`src/rtl/mux_rr_scheduler.sv`:
```
// Round-robin scheduler for a shared 4:1 data mux with burst-limited grants and a valid/ready output.
// Optional build macro MUX_RR_LOCK_EN adds i_Lock, which keeps the current grant past the burst limit.
module mux_rr_scheduler #(
  parameter int WIDTH = 4,
  parameter int BURST = 4,
  parameter int CNT_W = 3
) (
  input  logic             i_Clk,
  input  logic             i_Rst,
  input  logic [3:0]       i_Req,
  input  logic [WIDTH-1:0] i_Datos_0,
  input  logic [WIDTH-1:0] i_Datos_1,
  input  logic [WIDTH-1:0] i_Datos_2,
  input  logic [WIDTH-1:0] i_Datos_3,
  input  logic             i_Ready,
`ifdef MUX_RR_LOCK_EN
  input  logic             i_Lock,
`endif
  output logic [3:0]       o_Grant,
  output logic [1:0]       o_Sel,
  output logic             o_Valid,
  output logic [WIDTH-1:0] o_Salida,
  output logic             o_Busy
);

  // Handshake: a beat transfers on any cycle where o_Valid & i_Ready are both high;
  // o_Valid follows the granted source's request, and o_Salida is stable while it is held.

  typedef enum logic {
    ST_IDLE  = 1'b0,
    ST_GRANT = 1'b1
  } state_t;

  localparam logic [CNT_W-1:0] LP_CNT_LAST = CNT_W'(BURST - 1);

  state_t           r_State;
  logic [3:0]       r_Grant;
  logic [1:0]       r_Sel;
  logic [1:0]       r_Last;
  logic [CNT_W-1:0] r_Cnt;

  logic [1:0]       w_Base;
  logic             w_Win_Found;
  logic [1:0]       w_Win_Idx;
  logic             w_Busy;
  logic             w_Req_Sel;
  logic [WIDTH-1:0] w_Mux;
  logic             w_Accept;
  logic             w_Cnt_Full;
  logic             w_Lock_Act;
  logic             w_Rel_Burst;
  logic             w_Rel_Drop;
  logic             w_Release;

`ifdef MUX_RR_LOCK_EN
  assign w_Lock_Act = i_Lock;
`else
  assign w_Lock_Act = 1'b0;
`endif

  assign w_Busy    = (r_State == ST_GRANT);
  assign w_Req_Sel = i_Req[r_Sel];

  // While granted the search starts after the current owner, so the release
  // decision and the next winner come out of the same cycle.
  assign w_Base = w_Busy ? r_Sel : r_Last;

  always_comb begin
    w_Win_Found = 1'b0;
    w_Win_Idx   = 2'd0;
    // Scan farthest-first so the nearest requester after w_Base overrides.
    for (int i = 3; i >= 0; i--) begin
      logic [1:0] v_idx;
      v_idx = w_Base + 2'(i + 1);
      if (i_Req[v_idx]) begin
        w_Win_Found = 1'b1;
        w_Win_Idx   = v_idx;
      end
    end
  end

  always_comb begin
    w_Mux = '0;
    case (r_Sel)
      2'd0:    w_Mux = i_Datos_0;
      2'd1:    w_Mux = i_Datos_1;
      2'd2:    w_Mux = i_Datos_2;
      default: w_Mux = i_Datos_3;
    endcase
  end

  assign w_Accept    = w_Busy & w_Req_Sel & i_Ready;
  assign w_Cnt_Full  = (r_Cnt == LP_CNT_LAST);
  assign w_Rel_Burst = w_Accept & w_Cnt_Full & ~w_Lock_Act;
  assign w_Rel_Drop  = w_Busy & ~w_Req_Sel;
  assign w_Release   = w_Rel_Burst | w_Rel_Drop;

  always_ff @(posedge i_Clk) begin
    if (i_Rst) begin
      r_State <= ST_IDLE;
      r_Grant <= 4'b0000;
      r_Sel   <= 2'd0;
      r_Last  <= 2'd3;
      r_Cnt   <= '0;
    end else begin
      case (r_State)
        ST_IDLE: begin
          if (w_Win_Found) begin
            r_State <= ST_GRANT;
            r_Grant <= 4'b0001 << w_Win_Idx;
            r_Sel   <= w_Win_Idx;
            r_Cnt   <= '0;
          end
        end
        ST_GRANT: begin
          if (w_Release) begin
            r_Last <= r_Sel;
            r_Cnt  <= '0;
            if (w_Win_Found) begin
              r_Grant <= 4'b0001 << w_Win_Idx;
              r_Sel   <= w_Win_Idx;
            end else begin
              // o_Sel keeps pointing at the last owner while idle.
              r_State <= ST_IDLE;
              r_Grant <= 4'b0000;
            end
          end else if (w_Accept && !w_Cnt_Full) begin
            r_Cnt <= r_Cnt + CNT_W'(1);
          end
        end
        default: begin
          r_State <= ST_IDLE;
          r_Grant <= 4'b0000;
        end
      endcase
    end
  end

  assign o_Grant  = r_Grant;
  assign o_Sel    = r_Sel;
  assign o_Busy   = w_Busy;
  assign o_Valid  = w_Busy & w_Req_Sel;
  assign o_Salida = w_Busy ? w_Mux : '0;

`ifndef SYNTHESIS
  a_grant_onehot0 : assert property (@(posedge i_Clk) $onehot0(r_Grant));
  a_grant_state   : assert property (@(posedge i_Clk) (r_Grant != 4'b0000) == w_Busy);
  a_sel_matches   : assert property (@(posedge i_Clk) w_Busy |-> (r_Grant == (4'b0001 << r_Sel)));
  a_cnt_bound     : assert property (@(posedge i_Clk) r_Cnt <= LP_CNT_LAST);
`endif

endmodule

```
`config.mk`:
```
export PLATFORM = asap7
export DESIGN_NAME = mux_rr_scheduler
export DESIGN_NICKNAME = d
export VERILOG_FILES = /design/src/rtl/mux_rr_scheduler.sv
export SDC_FILE = /design/constraint.sdc
export NUM_CORES = 1
export LEC_CHECK = 0
export ABC_CLOCK_PERIOD_IN_PS = 460
export BUFFER_PORTS_ARGS = -buffer_cell BUFx4_ASAP7_75t_R
export CORE_MARGIN = 2
export CORE_UTILIZATION = 57
export CORNER = BC
export CTS_BUF_LIST = BUFx4_ASAP7_75t_R
export CTS_CLUSTER_DIAMETER = 8
export DETAILED_ROUTE_END_ITERATION = 10
export PLACE_DENSITY = 0.88
export SLEW_MARGIN = 0
export SYNTH_ARGS = -nofsm -noshare
export SYNTH_HDL_FRONTEND = slang
export SYNTH_SLANG_ARGS = --single-unit
```
`constraint.sdc`:
```
# times in ps, capacitances in fF
create_clock -name i_Clk -period 460 [get_ports i_Clk]
set_input_delay 92 -clock i_Clk [delete_from_list [all_inputs] [get_ports i_Clk]]
set_output_delay 92 -clock i_Clk [all_outputs]
set_load 5 [all_outputs]
```
Word-level counts from Yosys, hierarchy flattened:

Index checks and enable logic that the tools add are counted.

* input bits: 23
* ROM bits: 0
* register bits: 12
* RAM bits: 0
* output and inout port bits: 12
* memories: 0
* word-level logic and storage cells: 69
* bits in latches: 0

* bitwise gates (word level): 7
* $mul: 0
* order comparisons: 5
* shift operators: 1
* reductions and logical operators: 6
* div/mod/pow operators: 0
* add/subtract/negate cells: 4
* mux-type cells: 35
* equal/unequal tests: 6

Operators with widths (count)
* 4-bit 2-to-1 mux: 4
* 2-bit by 3-bit less-than comparator with 1-bit output, second input constant: 5
* 2-bit 2-to-1 mux: 7
* 4-bit case mux with 3 select lines: 1
* 1-bit 2-to-1 mux: 11
* 1-bit binary-select mux with 2-bit select: 5
* 3-bit 2-to-1 mux: 3
* 4-bit case mux with 2 select lines: 1
* 3-bit case mux with 2 select lines: 1
* 2-bit AND reduction: 3
* 2-bit adder, second input constant: 2
* 1-bit bitwise AND: 4
* 2-bit case mux with 2 select lines: 1
* 1-bit by 2-bit left shift with 4-bit output, first input constant: 1
* 3-bit by 1-bit adder with 3-bit output, second input constant: 1
* 3-bit by 2-bit == test with 1-bit output, second input constant: 1
* 3-bit by 1-bit inequality test with 1-bit output, second input constant: 1
* 2-bit by 1-bit adder with 2-bit output, second input constant: 1
* 2-bit by 1-bit == test with 1-bit output, second input constant: 1
* 2-bit == test, second input constant: 1
* 2-bit zero test: 1
* 2-bit by 1-bit inequality test with 1-bit output, second input constant: 1
* 2-bit inequality test, second input constant: 1
* 1-bit NOT: 2
* other kinds (4): 4

Logic depth before layout (Yosys ltp):

Gate-level depths: netlist (run 1).

* depth after elaboration: 11
* depth in mapped cells: 8
* gate-level depth less buffers: 6

Worst setup path before layout (run 1):

OpenSTA, ideal clock, no wires.

* path kind: input to output
* start: in i_Datos_2[0]
* end: out o_Salida[0]
* setup slack: 203.2 ps
* cell stages on the path: 4
* data required time: 368.0 ps
* arrival: 164.8 ps
* cell sequence: AND2x2 -> AO21x1 -> OR2x2 -> OA211x2

* word-level cells in the longest chain between the ends: 2

Ends and longest elaborated chain
* from (decl): line 13 `input logic [WIDTH-1:0] i_Datos_2,`
* 4-bit case mux with 3 select lines: line 84 `case (r_Sel)`
* 4-bit 2-to-1 mux: line 143 `assign o_Salida = w_Busy ? w_Mux : '0;`
* to (decl): line 22 `output logic [WIDTH-1:0] o_Salida,`

Every way passes these cells.

Worst setup path in the final report (run 1):

* start: reg r_Sel[0] (netlist: o_Sel[0])
* end: out o_Salida[1]

* word-level cells in the longest chain between the ends: 3
* elaborated cells between the ends (all ways): 5
* classes of those cells: eq/ne: 2; mux: 2; reduce/logical: 1

Ends and longest elaborated chain
* from (decl): line 38 `logic [1:0] r_Sel;`
* from (signal assigned): line 111 `r_Sel <= w_Win_Idx;`
* from (signal assigned): line 121 `r_Sel <= w_Win_Idx;`
* 2-bit == test (tied with other cells): line 84
* 4-bit case mux with 3 select lines *: line 84
* 4-bit 2-to-1 mux *: line 143

Mark *: on every way between the ends. The rest lies on a longest branch, timed or not.

==> results of run 1 <==
-- cells in the mapped netlist, drive strengths merged, types with 3 or more instances --
master / number / share of area
AND2: 16 / 0.11
AND3: 3 / 0.019
AO21: 17 / 0.11
AOI211: 3 / 0.039
BUF: 7 / 0.052
DFFHQN: 12 / 0.26
INV: 20 / 0.068
NAND2: 5 / 0.032
NOR2: 4 / 0.026
OA21: 5 / 0.038
OA211: 7 / 0.061
OR2: 7 / 0.045
-- placed cells by master (no fill, tap or decap), drive strengths merged, types with 4 or more instances in the layout --
master | Yosys | routed
BUF | 7 | 37
NOR2 | 4 | 4
AND2 | 16 | 16
OA211 | 7 | 7
OR2 | 7 | 7
AO21 | 17 | 17
OA21 | 5 | 5
DFFHQN | 12 | 12
INV | 20 | 20
NAND2 | 5 | 5
-- worst max-delay path: stages (launching register included) --
cell and delay (ps):
DFFHQNx1 74, INVx2 29, AO21x1 23, OR2x2 15, OA211x2 25, BUFx4 22
-- worst max-delay path by stage --
stage                     cells past startpoint     endpoint  slack [ps]
final                                         5  o_Salida[1]         140
after global routing                          5  o_Salida[1]         131
after CTS                                     5  o_Salida[0]         139
after detailed placement                      6  o_Salida[0]         168
after global placement                        6  o_Salida[3]         169
after floorplan                               4  o_Salida[0]         203
-- area by class of cell --
type	count	area share
multi-input combinational	81	0.476
sequential	12	0.200
timing repair buffer	34	0.198
tap	34	0.0565
inverter	20	0.0524
clock buffer	3	0.0175
-- per-stage QoR --
step,worst slack [ps],hold WS (ps)
after global placement,169,40.1
after CTS,139,41.3
final,140,41.5
after floorplan,203,39.0
after detailed placement,168,40.5
after global routing,131,42.2
-- power by group --
part           internal, mW  switching (mW)  leakage (nW)  total, mW
clock                0.0156          0.0124         0.228     0.0280
combinational        0.0382          0.0330          9.01     0.0712
sequential           0.0458         0.00594          1.88     0.0518
total                0.0996          0.0513          11.1      0.151
-- flip-flops by register name, indices dropped and copies added (netlist names) --
register	flops
r_Cnt	3
o_Grant	4
o_Busy	1
r_Last	2
o_Sel	2
-- cell families (layout without fill, tap and decap cells) --
kind of cell,count (synthesis),count (layout)
AO/OA/AOI/OAI,42,42
AND/OR/NAND/NOR,39,39
buffers and inverters,27,57
flip-flops,12,12
-- layer usage --
layer,vias up,share of wire,GRT usage
M6,0,0,0
M2,567,0.29,0.0803
M3,75,0.50,0.0964
M4,30,0.11,0.0260
M1,464,-,-
M7,-,0,0
M5,0,0.095,0.0269
==> metrics.txt, run 1 <==
DIE HEIGHT=8.86 um; Clk pin slew, worst setup/hold paths=12 ps; Iter 0 DRT Violations=roughly 50; M3 WL=147 um; CP startpoint=o_Sel[0]; Syn-to-layout area delta=30.2%; TritonRoute pass-1 iters=4; Setup TNS=0 ps; overall power=151 uW; vias in the first global route=1082; maximum capacitance violations=0; die area=78.5 sq um; FF+latch count, synth=12; hold buffers post-CTS=0; Vias=1136; r2r setup slk=240 ps; wire per inst=1.60 um; Site Rows=17; register area=around 3.5 sq um; Total Nets Final=175; Pleak=11.1 nW; gr usage total=0.0471; Critical Path Sink Type=output port; post-CTS sizing=0; Crit Reg-Reg Endpoint=o_Grant[3]; largest net degree at the start of global routing=17; xor/xnor share of the synthesized area=0; startpoint of the worst hold path=r_Cnt[1]; Root Driver=BUFx4; fmax=3.12 GHz; Simple-Gate Fraction of Synth Area=0.264; Reg2Reg Depth=6; final hold vios=0; Final Instance Area=17.5 sq um; Worst Max-Slew Pin Slew=91.4 ps; GRT Residual Overflow=0; I/O pins=35; final core occ=0.795; Worst slew margin=0.714; Setup Viol. Count Final=0; Hold Path Sink=r_Cnt[1]; startpoint types=register; worst clock skew=0.943 ps; Netlist cell types=29; RSZ-0062 raised after global routing=false; M2 WL=87 um; M4 Wirelength=around 31 um; Post-Layout Cell Count=184; Async S/R FF share, synth=0; Mapped Area=between 10 and 15 sq um; CTS sink cnt=12; CP max FO=16; DRC violations left=0; Clock Latency Late Sink=36 ps; # H-tree levels=1; Worst EP required=~370 ps; Multi-input gate area=between 8 and 9 sq um; Worst R2R Start=o_Sel[0]; Starting Density=0.611; share of post-route cells with drive strength above 1=0.520; period utilisation layout=0.696; P per Cell Area=8610 nW/um^2; Yosys warnings=1; placer congestion estimate=0.494; sequential cell area fraction in the yosys report=0.260; Die W=8.86 um; top_reg_cell synth=DFFHQNx1; maximum vdd drop=3.15 mV; PortBufs=34; Layout fillers=roughly 110; WS Path Type=reg -> out; drt total wl=295 um; post-synthesis compound-gate area fraction=0.356; Routed Antenna Nets=0; hold depth=1; crit path DAT=around 230 ps; placed inst area=17.2 sq um; Adder-Cell Fraction of Synth Area=0; Avg Inst Size Synth=0.112 sq um; DP Cell Count=181; CTS tree=done; Final Critical Period=320 ps; via/cell ratio=between 6 and 7; Slew Limit Fails=0; largest family of logic cells by synthesized area=compound AO/OA/AOI/OAI gates; Setup Buffers After CTS=0; core area=22.1 sq um; hold crit path type=reg -> reg; first-pass GRT wire length=482 um; Synth Instances=120; hpwl dp=256 um; Max clock buf depth=2; Syn Nets=143; status=finished, final reports clean; # diodes=0; CTS Buf Count=3
Power figures use the tool's default switching activity.
==> run 2, diff against run 1 <==
--- a/config.mk
+++ b/config.mk
@@ -5,15 +5,15 @@
 export SDC_FILE = /design/constraint.sdc
 export NUM_CORES = 1
 export LEC_CHECK = 0
-export ABC_CLOCK_PERIOD_IN_PS = 460
+export ABC_CLOCK_PERIOD_IN_PS = 310
 export BUFFER_PORTS_ARGS = -buffer_cell BUFx4_ASAP7_75t_R
 export CORE_MARGIN = 2
-export CORE_UTILIZATION = 57
+export CORE_UTILIZATION = 53
 export CORNER = BC
 export CTS_BUF_LIST = BUFx4_ASAP7_75t_R
 export CTS_CLUSTER_DIAMETER = 8
 export DETAILED_ROUTE_END_ITERATION = 10
-export PLACE_DENSITY = 0.88
+export PLACE_DENSITY = 0.83
 export SLEW_MARGIN = 0
 export SYNTH_ARGS = -nofsm -noshare
 export SYNTH_HDL_FRONTEND = slang
==> constraint.sdc (replaced) <==
# times in ps, capacitances in fF
create_clock -name i_Clk -period 310 [get_ports i_Clk]
set_input_delay 62 -clock i_Clk [delete_from_list [all_inputs] [get_ports i_Clk]]
set_output_delay 62 -clock i_Clk [all_outputs]
set_load 5 [all_outputs]
==> metrics.txt, run 2 (synthesized netlist as in run 1, its figures left out) <==
register area=3.50 sq um (unchanged); Final Instance Area=17.6 sq um (+0.33%); largest net degree at the start of global routing=17 (unchanged); Buf/Inv on CP=2 (unchanged); Setup Buffers After CTS=0 (unchanged); gr usage total=0.0456 (-0.00141); GRT Residual Overflow=0 (unchanged); Worst slew margin=0.718 (+0.00398); Routed Antenna Nets=0 (unchanged); final core occ=0.729 (-0.0662); # diodes=0 (unchanged); CTS Buf Count=3 (unchanged); Die W=9.04 um (+2.0%); hold depth=1 (unchanged); Worst Max-Slew Pin Slew=90.2 ps (-1.27 ps); Starting Density=0.558 (-0.0527); maximum vdd drop=6.56 mV (+110%); Clock Latency Late Sink=35 ps (about the same); Crit path depth=5 (unchanged); hold crit path type=reg -> reg; vias in the first global route=1077 (-0.46%); Clk pin slew, worst setup/hold paths=11 ps (about the same); PortBufs=34 (unchanged); Root Driver=BUFx4; DRC violations left=0 (unchanged); final hold vios=0 (unchanged); startpoint types=register; die area=81.7 sq um (+4.1%); hpwl dp=251 um (-2.0%); CP Cell Sequence=INVx2 -> AO21x1 -> OR2x2 -> OA211x2 -> BUFx4; core area=24.1 sq um (+9.5%); Setup TNS=0 ps (unchanged); via/cell ratio=6.02 (-2.6%); crit path DAT=227 ps (about the same); Iter 0 DRT Violations=42 (-14%); Reg2Reg Depth=6 (unchanged); Slew Limit Fails=0 (unchanged); placed inst area=17.3 sq um (+0.34%); TritonRoute pass-1 iters=3 (-1); Syn-to-layout area delta=30.6%; maximum capacitance violations=0 (unchanged); Final Critical Period=289 ps; placer congestion estimate=0.491 (-0.61%); drt total wl=297 um (+0.68%); first-pass GRT wire length=479 um (-0.62%); critical path's slowest cell=DFFHQNx1; RSZ-0062 raised after global routing=false; # H-tree levels=1 (unchanged); hold buffers post-CTS=0 (unchanged); DIE HEIGHT=9.04 um (+2.0%); Site Rows=18 (+1); Worst EP required=248 ps (-120 ps); period utilisation layout=0.931; worst clock skew=0.882 ps (-0.0608 ps); Setup Viol. Count Final=0 (unchanged); CP top delay family=flip-flops; Pleak=11.1 nW (unchanged); CTS sink cnt=12 (unchanged); status=finished, final reports clean; wire per inst=1.60 um (-0.40%); commonest non-fill, non-tap cells in the layout=BUFx4 (37), INVx1 (17), AO21x1 (17); CP max FO=16 (unchanged); WS Path Type=reg -> out; post-CTS sizing=0 (unchanged); commonest non-fill, non-tap cell in the layout=BUFx4; Vias=1119 (-1.5%); fmax=3.46 GHz; Max clock buf depth=2 (unchanged); Total Nets Final=175 (unchanged); Worst path max stage delay=74 ps (about the same); I/O pins=35 (unchanged); P per Cell Area=12700 nW/um^2 (+48%); max reg flops=4 (unchanged); CTS tree=done; Multi-input gate area=8.35 sq um (unchanged); Critical Path Sink Type=output port; share of post-route cells with drive strength above 1=0.520 (unchanged); Layout fillers=129 (+16%)
-- run 2: metrics by stage --
| stage | power [mW] | setup WS, ps | std cells | hold WS, ps |
|---|---|---|---|---|
| after floorplan | 0.160 | 96.2 | 120 | 39.0 |
| after global placement | 0.184 | 62.5 | 183 | 40.1 |
| final | 0.224 | 21.3 | 186 | 40.7 |
| after CTS | 0.225 | 21.3 | 186 | 40.9 |
| after detailed placement | 0.185 | 61.1 | 183 | 40.2 |
| after global routing | 0.231 | 15.9 | 186 | 42.3 |
-- run 2: power by group --
group,internal [mW],switching [mW]
logic,0.0566,0.0489
clock network,0.0231,0.0180
registers,0.0680,0.00889
total,0.148,0.0757
-- run 2: layout make-up --
class                           instances  area share
Clock buffer                            3      0.0174
Inverter                               20      0.0522
Multi-Input combinational cell         81       0.475
Sequential cell                        12       0.199
Tap cell                               36      0.0597
Timing Repair Buffer                   34       0.197
-- run 2: worst paths after layout --
check                              start           to  slack [ps]
worst max-delay path            o_Sel[0]  o_Salida[3]          21
worst min-delay path            r_Cnt[1]     r_Cnt[1]          41
worst max register to register  o_Sel[0]   o_Grant[3]          92
worst min register to register  r_Cnt[1]     r_Cnt[1]          41
-- run 2: routing by layer --
| layer | global-route usage | up-vias | wire, um |
|---|---|---|---|
| M1 | - | 464 | - |
| M2 | 0.0835 | 563 | 105 |
| M3 | 0.0899 | 70 | 133 |
| M4 | 0.0257 | 22 | 30 |
| M5 | 0.0250 | 0 | 28 |
| M6 | 0 | 0 | 0 |
| M7 | 0 | - | 0 |
==> run 3, diff against run 2 <==
--- a/config.mk
+++ b/config.mk
@@ -5,7 +5,7 @@
 export SDC_FILE = /design/constraint.sdc
 export NUM_CORES = 1
 export LEC_CHECK = 0
-export ABC_CLOCK_PERIOD_IN_PS = 310
+export ABC_CLOCK_PERIOD_IN_PS = 270
 export BUFFER_PORTS_ARGS = -buffer_cell BUFx4_ASAP7_75t_R
 export CORE_MARGIN = 2
 export CORE_UTILIZATION = 53
==> constraint.sdc (replaced) <==
# times in ps, capacitances in fF
create_clock -name i_Clk -period 270 [get_ports i_Clk]
set_input_delay 54 -clock i_Clk [delete_from_list [all_inputs] [get_ports i_Clk]]
set_output_delay 54 -clock i_Clk [all_outputs]
set_load 5 [all_outputs]
==> metrics.txt, run 3 (synthesized netlist as in run 1, its figures left out) <==
status=finished, final reports clean; drt total wl=292 um (-1.7%); period utilisation layout=0.970; Worst Max-Slew Pin Slew=78.2 ps (-12.0 ps); worst clock skew=0.931 ps (+0.0486 ps); overall power=258 uW (+15%); maximum capacitance violations=0 (unchanged); DIE HEIGHT=9.04 um (unchanged); pre-CTS WS=40.2 ps (-21.0 ps); maximum vdd drop=5.25 mV (-20%); critical path's slowest cell=DFFHQNx2; Setup Buffers After CTS=0 (unchanged); Iter 0 DRT Violations=37 (-12%); M3 WL=140 um (+5.3%); # H-tree levels=1 (unchanged); Setup TNS=0 ps (unchanged); Total Nets Final=176 (+0.57%); CTS Buf Count=3 (unchanged); gr usage total=0.0465 (+0.000895); share of post-route cells with drive strength above 1=0.530 (+0.00980); Root Driver=BUFx4; Worst EP required=216 ps (-32 ps); Clk pin slew, worst setup/hold paths=11 ps (about the same); Max clock buf depth=2 (unchanged); M2 WL=99 um (-5.7%); startpoint types=register; core area=24.1 sq um (unchanged); Vias=1111 (-0.71%); DP Cell Count=184 (+0.55%); CTS tree=done; DRC violations left=0 (unchanged); Routed Antenna Nets=0 (unchanged); PortBufs=34 (unchanged); GRT Residual Overflow=0 (unchanged); # diodes=0 (unchanged); Starting Density=0.558 (unchanged); Setup Viol. Count Final=0 (unchanged); wire per inst=1.56 um (-2.2%); CTS sink cnt=12 (unchanged); CP max FO=13 (-3); commonest non-fill, non-tap cells in the layout=BUFx4 (37), INVx1 (17), AO21x1 (17); Final Critical Period=roughly 260 ps; Site Rows=18 (unchanged); Critical Path Sink Type=output port; die area=81.7 sq um (unchanged); placer congestion estimate=0.492 (+0.10%); final hold vios=0 (unchanged); max layer used=M5; CP Cell Sequence=BUFx3 -> AND2x4 -> AO21x1 -> AOI22x1 -> INVx1 -> BUFx4; M4 Wirelength=32 um (+6.7%); RSZ-0062 raised after global routing=false; Worst slew margin=0.756 (+0.0375); largest net degree at the start of global routing=14 (-3); commonest non-fill, non-tap cell in the layout=BUFx4; Die W=9.04 um (unchanged); vias in the first global route=1084 (+0.65%); Pleak=11.3 nW (+1.3%); Worst R2R Start=o_Sel[0]; post-CTS sizing=0 (unchanged); P per Cell Area=14600 nW/um^2 (+15%); hold crit path type=in -> reg; Slew Limit Fails=0 (unchanged); Syn-to-layout area delta=31.4%; fmax=3.82 GHz; hold buffers post-CTS=0 (unchanged); max reg flops=4 (unchanged); WS Path Type=reg -> out; CP startpoint=o_Sel[0]; first-pass GRT wire length=481 um (+0.42%); crit path DAT=208 ps (-19 ps); TritonRoute pass-1 iters=2 (-1); Post-Layout Cell Count=187 (+0.54%); via/cell ratio=5.94 (-1.2%); Clock Latency Late Sink=36 ps (about the same); hpwl dp=246 um (-1.9%); Worst path max stage delay=59 ps (-16 ps); startpoint of the worst hold path=i_Rst; min setup slack post-route=7.97 ps (-13.4 ps); I/O pins=35 (unchanged)
[run 3: area by class of cell]
| type | count | area, sq um |
|---|---|---|
| well taps | 36 | 1.05 |
| clock buffers | 3 | 0.306 |
| repair buffers | 35 | 3.56 |
| multi-input cells | 81 | 8.35 |
| flip-flops and latches | 12 | 3.51 |
| fillers | 148 | 6.44 |
| inverters | 20 | 0.919 |
[run 3: stage by stage]
stage,instance area (sq um),util,hold slack [ps]
floorplan,13.5,-,39.0
global placement,17.4,0.720,40.1
detailed placement,17.4,0.720,40.9
CTS,17.7,0.732,34.5
global route,17.7,0.733,35.1
finish,17.7,0.733,36.2
[run 3: path summary, 6_finish.rpt]
path	end	slack, ps	cells after the start
setup / recovery	o_Valid	8	6
hold / removal	r_Cnt[1]	36	2
setup reg to reg	o_Grant[3]	64	7
hold reg to reg	r_Cnt[1]	41	1
[run 3: where the power goes]
| group | switching (mW) | total (mW) | internal (mW) | leakage (nW) |
|---|---|---|---|---|
| clock network | 0.0210 | 0.0476 | 0.0266 | 0.228 |
| registers | 0.00898 | 0.0873 | 0.0784 | 1.92 |
| logic | 0.0573 | 0.123 | 0.0657 | 9.11 |
[run 3: per-layer routing]
| metal | vias up | global-route usage |
|---|---|---|
| M7 | - | 0 |
| M6 | 0 | 0 |
| M5 | 0 | 0.0229 |
| M4 | 26 | 0.0298 |
| M3 | 66 | 0.0914 |
| M2 | 553 | 0.0845 |
| M1 | 466 | - |
[run 3: critical path: cells and delay by family (launching register included)]
family / cells / cell delay, ps
AO/OA/AOI/OAI: 2 / 35
buffers and inverters: 3 / 60
flip-flops: 1 / 59
AND/OR/NAND/NOR: 1 / 16
